**src/rtl/serial_sub_ctrl_if.sv**
```systemverilog
`default_nettype none
// +----------------------------------------------------------------------------+
// | Module   : serial_sub_ctrl_if                                              |
// | Purpose  : Request/result bundle for the bit-serial subtractor controller. |
// |            The requester drives start/a/b/bin. The controller returns      |
// |            ready/busy, a one-cycle done pulse and the held diff/bout.      |
// | Modports : master - requester side (drives start, a, b, bin)               |
// |            slave  - controller side (drives ready, busy, done, diff, bout) |
// | Revision : 1.0 - initial release                                           |
// +----------------------------------------------------------------------------+
interface serial_sub_ctrl_if #(
    parameter int WIDTH = 8
);
    logic             start;
    logic [WIDTH-1:0] a;
    logic [WIDTH-1:0] b;
    logic             bin;
    logic             ready;
    logic             busy;
    logic             done;
    logic [WIDTH-1:0] diff;
    logic             bout;

    modport master (
        output start, a, b, bin,
        input  ready, busy, done, diff, bout
    );

    modport slave (
        input  start, a, b, bin,
        output ready, busy, done, diff, bout
    );
endinterface
`default_nettype wire

```
**src/rtl/serial_sub_ctrl.sv**
```systemverilog
`default_nettype none
// +----------------------------------------------------------------------------+
// | Module   : serial_sub_ctrl                                                 |
// | Purpose  : Bit-serial subtractor. Computes diff = a - b - bin one bit per  |
// |            clock, LSB first, using a single full-subtractor cell and a     |
// |            borrow flop. One operation takes WIDTH+1 cycles.                |
// | Ports    : clk  - rising-edge clock                                        |
// |            rst  - asynchronous active-high reset                           |
// |            bus  - serial_sub_ctrl_if.slave: start/a/b/bin in;              |
// |                   ready/busy/done/diff/bout out                            |
// | Revision : 1.0 - initial release                                           |
// +----------------------------------------------------------------------------+
module serial_sub_ctrl #(
    parameter int WIDTH = 8
) (
    input  wire logic          clk,
    input  wire logic          rst,
    serial_sub_ctrl_if.slave   bus
);

    localparam int                 c_CNT_W = (WIDTH > 1) ? $clog2(WIDTH) : 1;
    localparam logic [c_CNT_W-1:0] c_LAST  = c_CNT_W'(WIDTH - 1);

    localparam logic [1:0] c_IDLE = 2'd0;
    localparam logic [1:0] c_RUN  = 2'd1;
    localparam logic [1:0] c_DONE = 2'd2;

    logic [1:0]         r_state;
    logic [WIDTH-1:0]   r_sa;
    logic [WIDTH-1:0]   r_sb;
    logic               r_br;
    logic [c_CNT_W-1:0] r_cnt;
    logic [WIDTH-1:0]   r_res;
    logic [WIDTH-1:0]   r_diff;
    logic               r_bout;
    logic               r_done;
    logic               r_busy;

    // Full-subtractor cell on the current LSBs and the running borrow
    logic               w_x;
    logic               w_y;
    logic               w_r;
    logic               w_nb;
    logic [WIDTH-1:0]   w_res_next;

    assign w_x        = r_sa[0];
    assign w_y        = r_sb[0];
    assign w_r        = w_x ^ w_y ^ r_br;
    assign w_nb       = (~w_x & w_y) | (~(w_x ^ w_y) & r_br);
    // New bit enters at the MSB; after WIDTH shifts bit 0 has reached the LSB
    assign w_res_next = {w_r, r_res[WIDTH-1:1]};

    always_ff @(posedge clk or posedge rst) begin
        if (rst) begin
            r_state <= c_IDLE;
            r_sa    <= '0;
            r_sb    <= '0;
            r_br    <= 1'b0;
            r_cnt   <= '0;
            r_res   <= '0;
            r_diff  <= '0;
            r_bout  <= 1'b0;
            r_done  <= 1'b0;
            r_busy  <= 1'b0;
        end else begin
            r_done <= 1'b0;
            case (r_state)
                // DONE accepts a new request exactly like IDLE so requests
                // can run back-to-back without a bubble cycle.
                c_IDLE, c_DONE: begin
                    if (bus.start) begin
                        r_sa    <= bus.a;
                        r_sb    <= bus.b;
                        r_br    <= bus.bin;
                        r_cnt   <= '0;
                        r_busy  <= 1'b1;
                        r_state <= c_RUN;
                    end else begin
                        r_state <= c_IDLE;
                    end
                end
                c_RUN: begin
                    r_sa  <= {1'b0, r_sa[WIDTH-1:1]};
                    r_sb  <= {1'b0, r_sb[WIDTH-1:1]};
                    r_res <= w_res_next;
                    r_br  <= w_nb;
                    r_cnt <= r_cnt + 1'b1;
                    if (r_cnt == c_LAST) begin
                        r_diff  <= w_res_next;
                        r_bout  <= w_nb;
                        r_done  <= 1'b1;
                        r_busy  <= 1'b0;
                        r_state <= c_DONE;
                    end
                end
                default: begin
                    r_busy  <= 1'b0;
                    r_state <= c_IDLE;
                end
            endcase
        end
    end

    assign bus.ready = ~r_busy;
    assign bus.busy  = r_busy;
    assign bus.done  = r_done;
    assign bus.diff  = r_diff;
    assign bus.bout  = r_bout;

endmodule
`default_nettype wire

```
**src/flat_wrapper.sv**
```systemverilog
// flat-port wrapper written by rule: the top's interface ports become plain ports
module serial_sub_ctrl_flat 
#(
    parameter int WIDTH = 8
)
  (clk, rst, bus_start, bus_a, bus_b, bus_bin, bus_ready, bus_busy, bus_done, bus_diff, bus_bout);
  serial_sub_ctrl_if #(.WIDTH(WIDTH)) bus_i ();
  input  wire logic clk;
  input  wire logic rst;
  input wire logic [$bits(bus_i.start)-1:0] bus_start;
  input wire logic [$bits(bus_i.a)-1:0] bus_a;
  input wire logic [$bits(bus_i.b)-1:0] bus_b;
  input wire logic [$bits(bus_i.bin)-1:0] bus_bin;
  output wire logic [$bits(bus_i.ready)-1:0] bus_ready;
  output wire logic [$bits(bus_i.busy)-1:0] bus_busy;
  output wire logic [$bits(bus_i.done)-1:0] bus_done;
  output wire logic [$bits(bus_i.diff)-1:0] bus_diff;
  output wire logic [$bits(bus_i.bout)-1:0] bus_bout;
  assign bus_i.start = bus_start;
  assign bus_i.a = bus_a;
  assign bus_i.b = bus_b;
  assign bus_i.bin = bus_bin;
  assign bus_ready = bus_i.ready;
  assign bus_busy = bus_i.busy;
  assign bus_done = bus_i.done;
  assign bus_diff = bus_i.diff;
  assign bus_bout = bus_i.bout;
  serial_sub_ctrl #(.WIDTH(WIDTH)) u_core (.clk(clk), .rst(rst), .bus(bus_i));
endmodule
```
**config.mk**
```make
export PLATFORM = asap7
export DESIGN_NAME = serial_sub_ctrl_flat
export DESIGN_NICKNAME = d
export VERILOG_FILES = /design/src/rtl/serial_sub_ctrl_if.sv /design/src/rtl/serial_sub_ctrl.sv /design/src/flat_wrapper.sv
export SDC_FILE = /design/constraint.sdc
export NUM_CORES = 1
export LEC_CHECK = 0
export BUFFER_PORTS_ARGS = -buffer_cell BUFx2_ASAP7_75t_R
export CAP_MARGIN = 20
export CORE_MARGIN = 1
export CORE_UTILIZATION = 30
export CORNER = BC
export CTS_CLUSTER_DIAMETER = 25
export CTS_CLUSTER_SIZE = 20
export DETAILED_ROUTE_END_ITERATION = 8
export SETUP_SLACK_MARGIN = 30.0
export SLEW_MARGIN = 20
export SYNTH_ARGS = -nofsm -noshare
export SYNTH_HDL_FRONTEND = slang
export SYNTH_SLANG_ARGS = --single-unit
```
**constraint.sdc**
```tcl
# times in ps, capacitances in fF
create_clock -name clk -period 224 [get_ports clk]
set_input_delay 22.4 -clock clk [delete_from_list [all_inputs] [get_ports clk]]
set_output_delay 22.4 -clock clk [all_outputs]
set_load 3 [all_outputs]
```
# Yosys cells after proc, flatten, opt, wreduce, memory -nomap -nowiden
# Cells that the tools add are included.
[word_totals]
input_bits = 20
ramBits = 0
ff_bits = 41
latchBits = 0
rom_bits = 0
n_memories = 0
[classes]
n_lt_le_gt_ge = 0
muxes = 16
n_bitwise = 8
n_reduce_logical = 6
n_eq_ne = 5
multipliers = 0
shift = 0
div = 0
add_sub_neg = 1
[op_table]
columns = ["op", "count"]
rows = [
  ["8-bit one-hot mux with 2 select lines", 2],
  ["8-bit two-way mux", 2],
  ["1-bit two-way mux", 6],
  ["3-bit one-hot mux with 2 select lines", 1],
  ["2-bit AND reduction", 3],
  ["1-bit one-hot mux with 2 select lines", 2],
  ["2-bit one-hot mux with 2 select lines", 1],
  ["3-bit by 1-bit adder with 3-bit output, second input constant", 1],
  ["3-bit == test, second input constant", 1],
  ["3-bit two-way mux", 1],
  ["1-bit inverter", 3],
  ["1-bit AND", 2],
  ["2-bit by 1-bit == test with 1-bit output, second input constant", 1],
  ["2-bit == test, second input constant", 1],
  ["2-bit zero test", 1],
  ["2-bit two-way mux", 1],
  ["2-bit by 1-bit != test with 1-bit output, second input constant", 1],
  ["2-bit != test, second input constant", 1],
  ["2-bit nonzero test", 1],
  ["2-bit OR reduction", 1],
  ["1-bit bitwise XOR", 2],
  ["1-bit OR", 1],
]

# Logic depth before layout (Yosys ltp)
# Gate-level depths: netlist of run 1.
[depth]
ltp_word = 5
mapped_depth = 6
ltp_nobuf = 4

# Worst setup path after synthesis of run 1
# Ideal clock, no wire load.
[synth_path]
path_type = "reg2reg"
start = "register u_core.r_cnt[0]"
end = "register u_core.r_diff[7], in the netlist u_core.bus.diff[7]"
setup_ps = 14.7
period_less_slack_ps = 161.8
path_stages_with_launch = 6
t_arrival_ps = 147.1
setup_slack_ps = 62.2
path_cell_list = "DFFASRHQNx1 > OR3x2 > OR3x1 > BUFx6f > INVx8 > OA21x2"
[synth_via]
elab_chain_len = 2
[synth_lines]
columns = ["element", "line", "source"]
rows = [
  ["start: declaration", "serial_sub_ctrl.sv:32", "logic [c_CNT_W-1:0] r_cnt;"],
  ["start signal: assignment", "serial_sub_ctrl.sv:87", "r_cnt <= r_cnt + 1'b1;"],
  ["3-bit == test", "serial_sub_ctrl.sv:88", "if (r_cnt == c_LAST) begin"],
  ["2-bit AND reduction (no source line)", "n/a", ""],
  ["end signal: assignment", "serial_sub_ctrl.sv:89", "r_diff <= w_res_next;"],
  ["end: declaration", "serial_sub_ctrl.sv:34", "logic [WIDTH-1:0] r_diff;"],
]
# Every way passes these cells.
# A chain may end at the register's enable or synchronous reset.

# Final worst setup path of run 1
[layout_path]
start = "register u_core.r_cnt[2]"
end = "register u_core.r_diff[5], in the netlist u_core.bus.diff[5]"
# Same word-level chain as after synthesis.

==> results of run 1 <==
[sequential cells by signal, indices dropped and copies added (netlist names)]
signal / flops
u_core.r_cnt: 3
u_core.r_state: 2
u_core.r_res: 7
u_core.r_sb: 8
u_core.bus.bout: 1
u_core.r_br: 1
u_core.bus.done: 1
u_core.bus.busy: 1
u_core.r_sa: 8
u_core.bus.diff: 8
[per-stage QoR]
step	total power (uW)	hold WS [ps]	area, um^2	setup WS [ps]	instances
floorplan	1042	28.96	29.47	62.20	213
CTS	1278	3.354	34.20	35.69	319
global placement	1130	39.83	33.37	42.09	309
global route	1321	1.271	34.22	40.38	319
detailed placement	1135	39.98	33.37	40.45	309
finish	1269	4.327	34.22	47.44	319
[metal layers]
layer / track usage [%] / wire, um / up-vias
M1: - / - / 703
M2: 10.54 / 198 / 1090
M3: 9.371 / 244 / 91
M4: 1.478 / 40 / 23
M5: 2.112 / 24 / 0
M6: 0 / 0 / 0
M7: 0 / 0 / -
[cell usage after synthesis (all sizes together), types with 2 or more instances]
master	n	share of area, %
AND3	16	5.0
OA31	2	1.6
DFFASRHQN	40	55
AO32	3	1.3
OA21	9	3.3
OR3	2	0.68
BUF	13	3.9
AND4	8	2.9
INV	38	6.4
AOI21	15	6.3
AO221	15	7.9
AO31	2	1.7
[critical path, stage by stage (launching register included)]
cell and delay (ps):
DFFASRHQNx1 55, OR3x2 33, OR3x2 39, BUFx3 25
AOI21x1 10
[power breakdown]
| group | internal, uW | total, uW | switching [uW] |
|---|---|---|---|
| Combinational | 264 | 594 | 330 |
| Sequential | 448 | 529 | 81.1 |
| Clock | 61.5 | 146 | 85.0 |
[cell usage in the layout (no fill, tap or decap), types with 3 or more instances in the layout]
master	n
BUFx2	40
DFFASRHQNx1	40
TIEHIx1	40
INVx1	36
AND3x1	16
AOI21x1	15
AO221x1	15
OA21x2	9
AND4x1	8
BUFx3	8
AO32x1	3
[kinds of logic after synthesis]
logic type	Yosys count	share of synthesized area, %
AND/OR/NAND/NOR	32	10.92
buffers and inverters	51	10.35
adder cells (fa/ha/maj)	1	0.7353
flip-flops	40	54.62
AO/OA/AOI/OAI	49	23.21
other	1	0.1576
[worst max-delay path by stage]
stage | cells past startpoint | start | slack [ps] | endpoint
2_1_floorplan | 5 | u_core.r_cnt[0] | 62 | u_core.bus.diff[7]
3_3_place_gp | 4 | u_core.r_cnt[2] | 42 | u_core.bus.diff[0]
3_5_place_dp | 4 | u_core.r_cnt[2] | 40 | u_core.bus.diff[5]
4_1_cts | 4 | u_core.r_cnt[2] | 36 | u_core.bus.diff[5]
5_1_grt | 4 | u_core.r_cnt[2] | 40 | u_core.bus.diff[1]
6_report | 4 | u_core.r_cnt[2] | 47 | u_core.bus.diff[5]
[final cells by class]
type | count | area share [%]
timing repair buffer | 41 | 9.075
multi-input combinational | 82 | 28.33
tie | 40 | 5.113
sequential | 40 | 44.31
clock buffer | 8 | 2.003
inverter | 38 | 5.198
tap | 70 | 5.965
[what timing repair did]
| action | 4_1_cts | 5_1_grt |
|---|---|---|
| hold endpoints to repair | 2 | 0 |
| endpoints found under the setup margin | 0 | 5 |
| hold buffers | 2 | 0 |
| gates resized for setup | 0 | 1 |
==> results.yml, run 1 <==
placement:
  place_congestion: 0.5210
  port_buffers: 31
  dpl.hpwl_um: 356
sta:
  fin_tns_setup_ps: 0
  fin_worst_skew_ps: 2.812
  period_share_pct: 78.82
  setup_violations: 0
  rsz0062_at_grt: "no"
  worst_slew_pin_slew_ps: 91.20
  slew_viol_final: 0
  timing.slew.headroom_pct: 71.50
  fin_crit_ps: 176.6
  final-hold-violation-count: 0
  fmax_mhz: 5664
final_layout:
  seqCellArea_um2: 15.16
  fillers: 469
  diodes: 0
  drive_above_1_share_pct: 28.11
  layout.nets: 269
  area_growth_pct: 23.27
  multi_input_area_um2: 9.696
  finish.utilization_pct: 37.89
drt:
  wl_per_cell_um: 1.589
  vias: 1907
  avgViaCountPerCell: 5.978
  ant_nets: 0
  drtIter0Drc: 55
  dr.pass1.iters: 4
  drc: 0
  drt-total-wl_um: 507
worst_setup_path:
  critPathLaunchType: "flop"
  arrival_ps: 202
  cp.required_ps: 250
  r2r_start: "u_core.r_cnt[2]"
  crit_path_end_kind: "flop"
  r2r_cells: 4
  r2r_end: "u_core.bus.diff[5]"
  rrSetupSlack_ps: 47
  cp_max_fo: 6
  crit_type: "reg -> reg"
synthesis:
  yosys_warnings: 1
  yosys_most_used_dff: "DFFASRHQNx1"
  seq_area_frac_synth_pct: 54.62
  syn_area_um2: 27.76
  async_reset_ff_share_pct: 100.0
  synth-seq-cells: 40
  avgSynthCellArea_um2: 0.1595
  syn_inst: 174
  ys_types: 27
cts:
  clk_latency_ps: 39
  cts_root_buf: "BUFx2"
  cts_buffers: 5
  cts_tree: "done"
  clk_pin_slew_ps: 25
  cts_buffer_depth: 2
  cts_setup_buffers: 0
  clock_sinks: 40
  htreeDepth: 2
global_routing:
  grt_pass1_wl_um: 832
  grt_max_degree: 41
  grt.total_usage_pct: 4.784
  grt_pass1_vias: 1776
  grt.overflow.total: 0
die:
  die_w_um: 11.62
  io_pins: 32
  die_area_um2: 135.0
  core_um2: 90.32
  num_rows: 35
  start_util_pct: 30.73
  die_y_um: 11.62
hold_path:
  min_to: "u_core.r_sa[5]"
  whs_path_depth: 3
  holdCritStartpoint: "bus_a[5]"
  min_path_type: "in -> reg"
run_status:
  status: "complete, no violations"
pwr:
  ir_drop_uv: 5998
  p_leak_uw: 0.01396
  powerDensity_nw_per_um2: 37090
run:
  max_cap_violations: 0
Power figures use the tool's default switching activity.
==> run 2, diff against run 1 <==
--- a/config.mk
+++ b/config.mk
@@ -5,6 +5,7 @@
 export SDC_FILE = /design/constraint.sdc
 export NUM_CORES = 1
 export LEC_CHECK = 0
+export ABC_AREA = 1
 export BUFFER_PORTS_ARGS = -buffer_cell BUFx2_ASAP7_75t_R
 export CAP_MARGIN = 20
 export CORE_MARGIN = 1
==> constraint.sdc (replaced) <==
# times in ps, capacitances in fF
create_clock -name clk -period 170 [get_ports clk]
set_input_delay 17 -clock clk [delete_from_list [all_inputs] [get_ports clk]]
set_output_delay 17 -clock clk [all_outputs]
set_load 3 [all_outputs]
==> run 2 against run 1 <==
Net effect:
- the flow now finishes with violations (hold timing)
- critical path type unchanged
- combinational power is 100% higher
- die area is 8.1% higher
- register-to-register slack got worse by 29 ps
- cell area up 23%
- non-clock buffer count up 43
- highest routed layer unchanged
- synthesized cell count up 17%
- via count grew 6.1%
- sequential share of layout area decreased by 8.2 points
- sequential power up 19%
- final cell count is 25% higher
==> results.yml, run 2 <==
pwr:
  power_uw: 2006
  swShare_pct: 45.80
  p_int_uw: 1087
  sequentialPowerShare_pct: 31.5
  comb_power_share_pct: 59.8
  clockPowerShare_pct: 8.7
  powerDensity_nw_per_um2: 47850
  ir_drop_uv: 9797
  p_leak_uw: 0.01988
  power_switching_uw: 919.0
sta:
  fin_tns_setup_ps: 0
  fin_hold_ws_ps: -1.880
  setup_violations: 0
  fin_crit_ps: 151.2
  slew_viol_final: 0
  timing.slew.headroom_pct: 68.40
  worst_slew_pin_slew_ps: 101.1
  final-hold-violation-count: 3
  period_share_pct: 88.93
  fmax_mhz: 6614
  rsz0062_at_grt: "yes"
  fin_worst_skew_ps: 3.712
run:
  max_cap_violations: 0
synthesis:
  async_reset_ff_share_pct: 100.0
  synth_top_cell_area_share_pct: 49.71
  synth_area_leader_cell: "DFFASRHQNx1"
  yosys_warnings: 1
  avgSynthCellArea_um2: 0.1503
  ys_types: 23
  seq_area_frac_synth_pct: 49.71
  synth-seq-cells: 40
  syn_inst: 203
  syn_area_um2: 30.50
  synthTopCellsByCount: "INVx1, NAND2x1, DFFASRHQNx1"
  synth.area.top_cells: "DFFASRHQNx1, NAND2x1, AOI22x1, INVx1, NAND3x1"
  yosys_most_used_dff: "DFFASRHQNx1"
die:
  core_um2: 100.3
  start_util_pct: 30.40
  die_w_um: 12.08
  io_pins: 32
  die_area_um2: 146.0
  num_rows: 37
  die_y_um: 12.08
worst_setup_path:
  cp_top_family: "flip-flops"
  critPathLaunchType: "flop"
  arrival_ps: 178
  cpMaxStageDelayCell: "DFFASRHQNx1"
  crit_path_end_kind: "flop"
  slowest_delay_ps: 54
  cp_num_buf_inv: 2
  cp_cell_sequence: "BUFx6f -> NOR2x2 -> NOR2x2 -> BUFx6f -> NAND2x2 -> NAND2x2"
  crit_type: "reg -> reg"
  cp.required_ps: 197
  cp_max_fo: 6
drt:
  wl_m2_um: 203
  wl_per_cell_um: 1.266
  ant_nets: 0
  avgViaCountPerCell: 5.070
  wl_m4_um: 35
  vias: 2023
  dr.pass1.iters: 4
  drc: 0
  drt-total-wl_um: 505
  wl_m3_um: 247
  drtIter0Drc: 30
cts:
  clk_latency_ps: 40
  clock_sinks: 40
  cts_buffers: 5
  cts_root_buf: "BUFx2"
  clk_pin_slew_ps: 29
  htreeDepth: 2
  cts_tree: "done"
  cts_buffer_depth: 2
global_routing:
  grt_max_degree: 41
  grt_pass1_vias: 2065
  grt.total_usage_pct: 4.551
  grt.overflow.total: 0
  grt_pass1_wl_um: 887
final_layout:
  mostFrequentLayoutCells: "BUFx2, INVx1, DFFASRHQNx1, TIEHIx1, NAND2x1"
  diodes: 0
  drive_above_1_share_pct: 36.31
  area_growth_pct: 37.48
  instances_no_fill: 399
  layout.nets: 345
  final_common_cell: "BUFx2"
placement:
  place_congestion: 0.5011
  dpl.hpwl_um: 345.4
  place_inst: 350
  port_buffers: 31
hold_path:
  min_path_type: "in -> async"
run_status:
  violations: "hold timing"
  status: "finished with violations"
-- run 2: worst register-to-register path, stage by stage (launching register included) --
cell and delay, ps:
DFFASRHQNx1 54, BUFx6f 18, NOR2x2 12, NOR2x2 15
BUFx6f 21, NAND2x2 9, NAND2x2 9
-- run 2: per-stage QoR --
step / instance area [um^2] / utilization [%] / hold WS (ps) / worst slack, ps
6_report: 41.93 / 41.79 / -1.880 / 18.82
5_1_grt: 41.93 / 41.79 / 0.3382 / 13.05
4_1_cts: 41.17 / 41.03 / 1.369 / 20.24
3_5_place_dp: 36.93 / 36.81 / 30.02 / 12.51
3_3_place_gp: 36.93 / 36.81 / 29.91 / 13.70
2_1_floorplan: 32.31 / - / 16.54 / 5.518
-- run 2: power groups by stage --
stage | registers (uW) | logic, uW | clock network [uW]
after global routing | 641 | 1260 | 188
after CTS | 628 | 1150 | 181
after detailed placement | 641 | 1020 | 0
final | 632 | 1200 | 174
after floorplan | 633 | 898 | 0
after global placement | 639 | 1020 | 0
-- run 2: timing repair --
action / 4_1_cts / 5_1_grt
setup buffers: 6 / 0
hold endpoints to repair: 17 / 0
pin swaps: 8 / 12
gates resized for setup: 10 / 17
gates cloned: 0 / 1
setup endpoints to repair: 39 / 41
hold buffers: 34 / 0
-- run 2: worst paths after layout --
path	start	endpoint	depth (start not counted)	slack (ps)
hold / removal	rst	u_core.r_sb[4]	3	-2
max in group asynchronous	rst	u_core.bus.diff[0]	3	142
hold reg to reg	u_core.r_sa[7]	u_core.r_sa[7]	1	38
setup / recovery	u_core.r_state[0]	u_core.r_sb[0]	6	19
setup reg to reg	u_core.r_state[0]	u_core.r_sb[0]	6	19
min in group clk	bus_b[4]	u_core.r_sb[4]	5	9
-- run 2: metal layers --
layer | vias up | part of all wire, % | GRT usage (%)
M3 | 74 | 49 | 8.929
M6 | 0 | 0 | 0
M4 | 18 | 6.9 | 1.567
M5 | 0 | 3.8 | 1.565
M7 | - | 0 | 0
M1 | 821 | - | -
M2 | 1110 | 40 | 10.29
-- run 2: cells by family (layout without fill, tap and decap cells) --
group                    after synthesis  after routing  synth area share (%)
adder cells (fa/ha/maj)                1              1                0.6692
buffers and inverters                 52            135                 9.465
AND/OR/NAND/NOR                       71             71                 24.33
other                                  1             40                0.1434
XOR/XNOR                               1              1                0.5258
flip-flops                            40             40                 49.71
AO/OA/AOI/OAI                         37             37                 15.15
-- run 2: layout make-up --
class                   instances  area [um^2]
well taps                      74        2.158
flip-flops and latches         40        15.16
clock buffers                   5       0.3645
repair buffers                 84        7.115
inverters                      43        1.997
multi-input cells             110        13.17
fillers                       518        58.41
tie cells                      40        1.750
clock inverters                 3       0.2187
==> run 3, diff against run 2 <==
--- a/config.mk
+++ b/config.mk
@@ -14,6 +14,7 @@
 export CTS_CLUSTER_DIAMETER = 25
 export CTS_CLUSTER_SIZE = 20
 export DETAILED_ROUTE_END_ITERATION = 8
+export REMOVE_ABC_BUFFERS = 1
 export SETUP_SLACK_MARGIN = 30.0
 export SLEW_MARGIN = 20
 export SYNTH_ARGS = -nofsm -noshare
==> run 3 against run 2 <==
Net effect:
- the run now ends clean
- sequential share of layout area shrank 0.56 points
- critical path type unchanged
- wire length grew 6.3%
- worst setup slack gained 0.64 ps
- die area is the same
- cell area grew 1.6%
- critical endpoint is now u_core.r_sb[1]
- non-clock buffer count grew 9
- fmax grew 0.43%
- sequential cell count is the same
- hold slack gained 9.5 ps
- clock skew shrank 0.34 ps
- critical path depth grew 1
==> results.yml, run 3 (synthesis results as in run 2) <==
run_status:
  status: "complete, no violations"
die:
  die_y_um: 12.08
  io_pins: 32
  core_um2: 100.3
  die_w_um: 12.08
  die_area_um2: 146.0
  start_util_pct: 30.40
  num_rows: 37
worst_setup_path:
  critPathLaunchType: "flop"
  cpMaxStageDelayCell: "DFFASRHQNx1"
  cp_cell_sequence: "BUFx3 -> NAND2x2 -> INVx6 -> NOR2x2 -> BUFx6f -> NAND2x1 -> NAND2x1"
  arrival_ps: 177
  slowest_delay_ps: 51
  cp_common_cell: "NAND2x1"
  r2r_cells: 7
  cp.required_ps: 196
  crit_path_end_kind: "flop"
  crit_type: "reg -> reg"
  cp_max_fo: 5
pwr:
  powerDensity_nw_per_um2: 48360
  ir_drop_uv: 11080
  p_leak_uw: 0.02041
placement:
  port_buffers: 31
  dpl.hpwl_um: 357.4
  place_congestion: 0.5161
sta:
  worst_slew_pin_slew_ps: 99.72
  setup_violations: 0
  period_share_pct: 88.55
  fin_hold_ws_ps: 7.601
  fin_crit_ps: 150.5
  fin_tns_setup_ps: 0
  fmax_mhz: 6643
  fin_worst_skew_ps: 3.370
  slew_viol_final: 0
  rsz0062_at_grt: "yes"
  final-hold-violation-count: 0
  timing.slew.headroom_pct: 68.84
final_layout:
  diodes: 0
  fillers: 518
  mostFrequentLayoutCells: "BUFx2, DFFASRHQNx1, TIEHIx1"
  final_common_cell: "BUFx2"
  area_growth_pct: 39.63
  drive_above_1_share_pct: 37.13
  finish.utilization_pct: 42.44
  layout.nets: 354
global_routing:
  grt_pass1_wl_um: 908
  grt_pass1_vias: 2055
  grt.total_usage_pct: 4.649
  grt_max_degree: 16
  grt.overflow.total: 0
cts:
  cts_buffer_depth: 2
  clk_pin_slew_ps: 27
  htreeDepth: 2
  cts_root_buf: "BUFx2"
  clock_sinks: 40
  cts_buffers: 5
  clk_latency_ps: 39
  cts_tree: "done"
run:
  max_cap_violations: 0
drt:
  avgViaCountPerCell: 5.118
  drt-total-wl_um: 537
  drtIter0Drc: 19
  ant_nets: 0
  vias: 2088
  drc: 0
  dr.pass1.iters: 2
  wl_per_cell_um: 1.316
hold_path:
  min_path_type: "in -> async"
run 3: cell count changes in the layout (fill, tap and decap cells not counted), sizes merged:
cell  delta
BUF     +12
INV      -3
run 3: layout make-up:
type	count	area, um^2	share of cell area [%]
Sequential cell	40	15.16	35.60
Multi-Input combinational cell	110	12.87	30.23
Timing Repair Buffer	93	7.932	18.62
Tap cell	74	2.158	5.067
Inverter	43	2.027	4.759
Tie cell	40	1.750	4.108
Clock buffer	8	0.6853	1.609
run 3: path summary, 6_finish.rpt:
path                              endpoint              start  slack, ps
min in group clk            u_core.r_sa[4]           bus_a[4]          9
max reg2reg                 u_core.r_sb[1]  u_core.r_state[0]         19
min reg2reg                 u_core.r_sb[7]     u_core.r_sb[7]         38
max in group asynchronous  u_core.r_cnt[0]                rst        103
min                         u_core.r_sa[1]                rst          8
max                         u_core.r_sb[1]  u_core.r_state[0]         19
run 3: power breakdown:
group          total [uW]  switching [uW]  internal, uW
logic                1240             715           521
clock network         193             112          81.1
registers             630            79.7           550
run 3: per-stage QoR:
stage / worst slack (ps) / instances / total power, uW / instance area [um^2]
global placement: 12.32 / 352 / 1652 / 37.11
floorplan: -27.30 / 233 / 1451 / 31.29
global route: 14.59 / 408 / 2142 / 42.59
finish: 19.46 / 408 / 2060 / 42.59
CTS: 23.03 / 404 / 1985 / 41.55
detailed placement: 10.11 / 352 / 1659 / 37.11
run 3: routing by layer:
layer  part of all wire [%]  routed length, um  global-route usage [%]  up-vias
M1                        -                  -                       -      839
M2                       39                211                   10.52     1152
M3                       51                276                   9.363       79
M4                      7.3                 39                   1.810       18
M5                      1.7                  9                   1.034        0
M6                        0                  0                       0        0
M7                        0                  0                       0        -
run 3: repair_timing:
item | CTS | global route
setup endpoints to repair | 40 | 38
cloned | 1 | 1
pin swaps | 11 | 9
setup buffers | 8 | 3
gates resized for setup | 11 | 20
hold buffers | 35 | 0
endpoints found under the hold margin | 29 | 0
run 3: worst max-delay path: cells and delay by family (launching register included):
family                 cells  cell delay, ps
AND/OR/NAND/NOR            4              41
flip-flops                 1              51
buffers and inverters      3              44
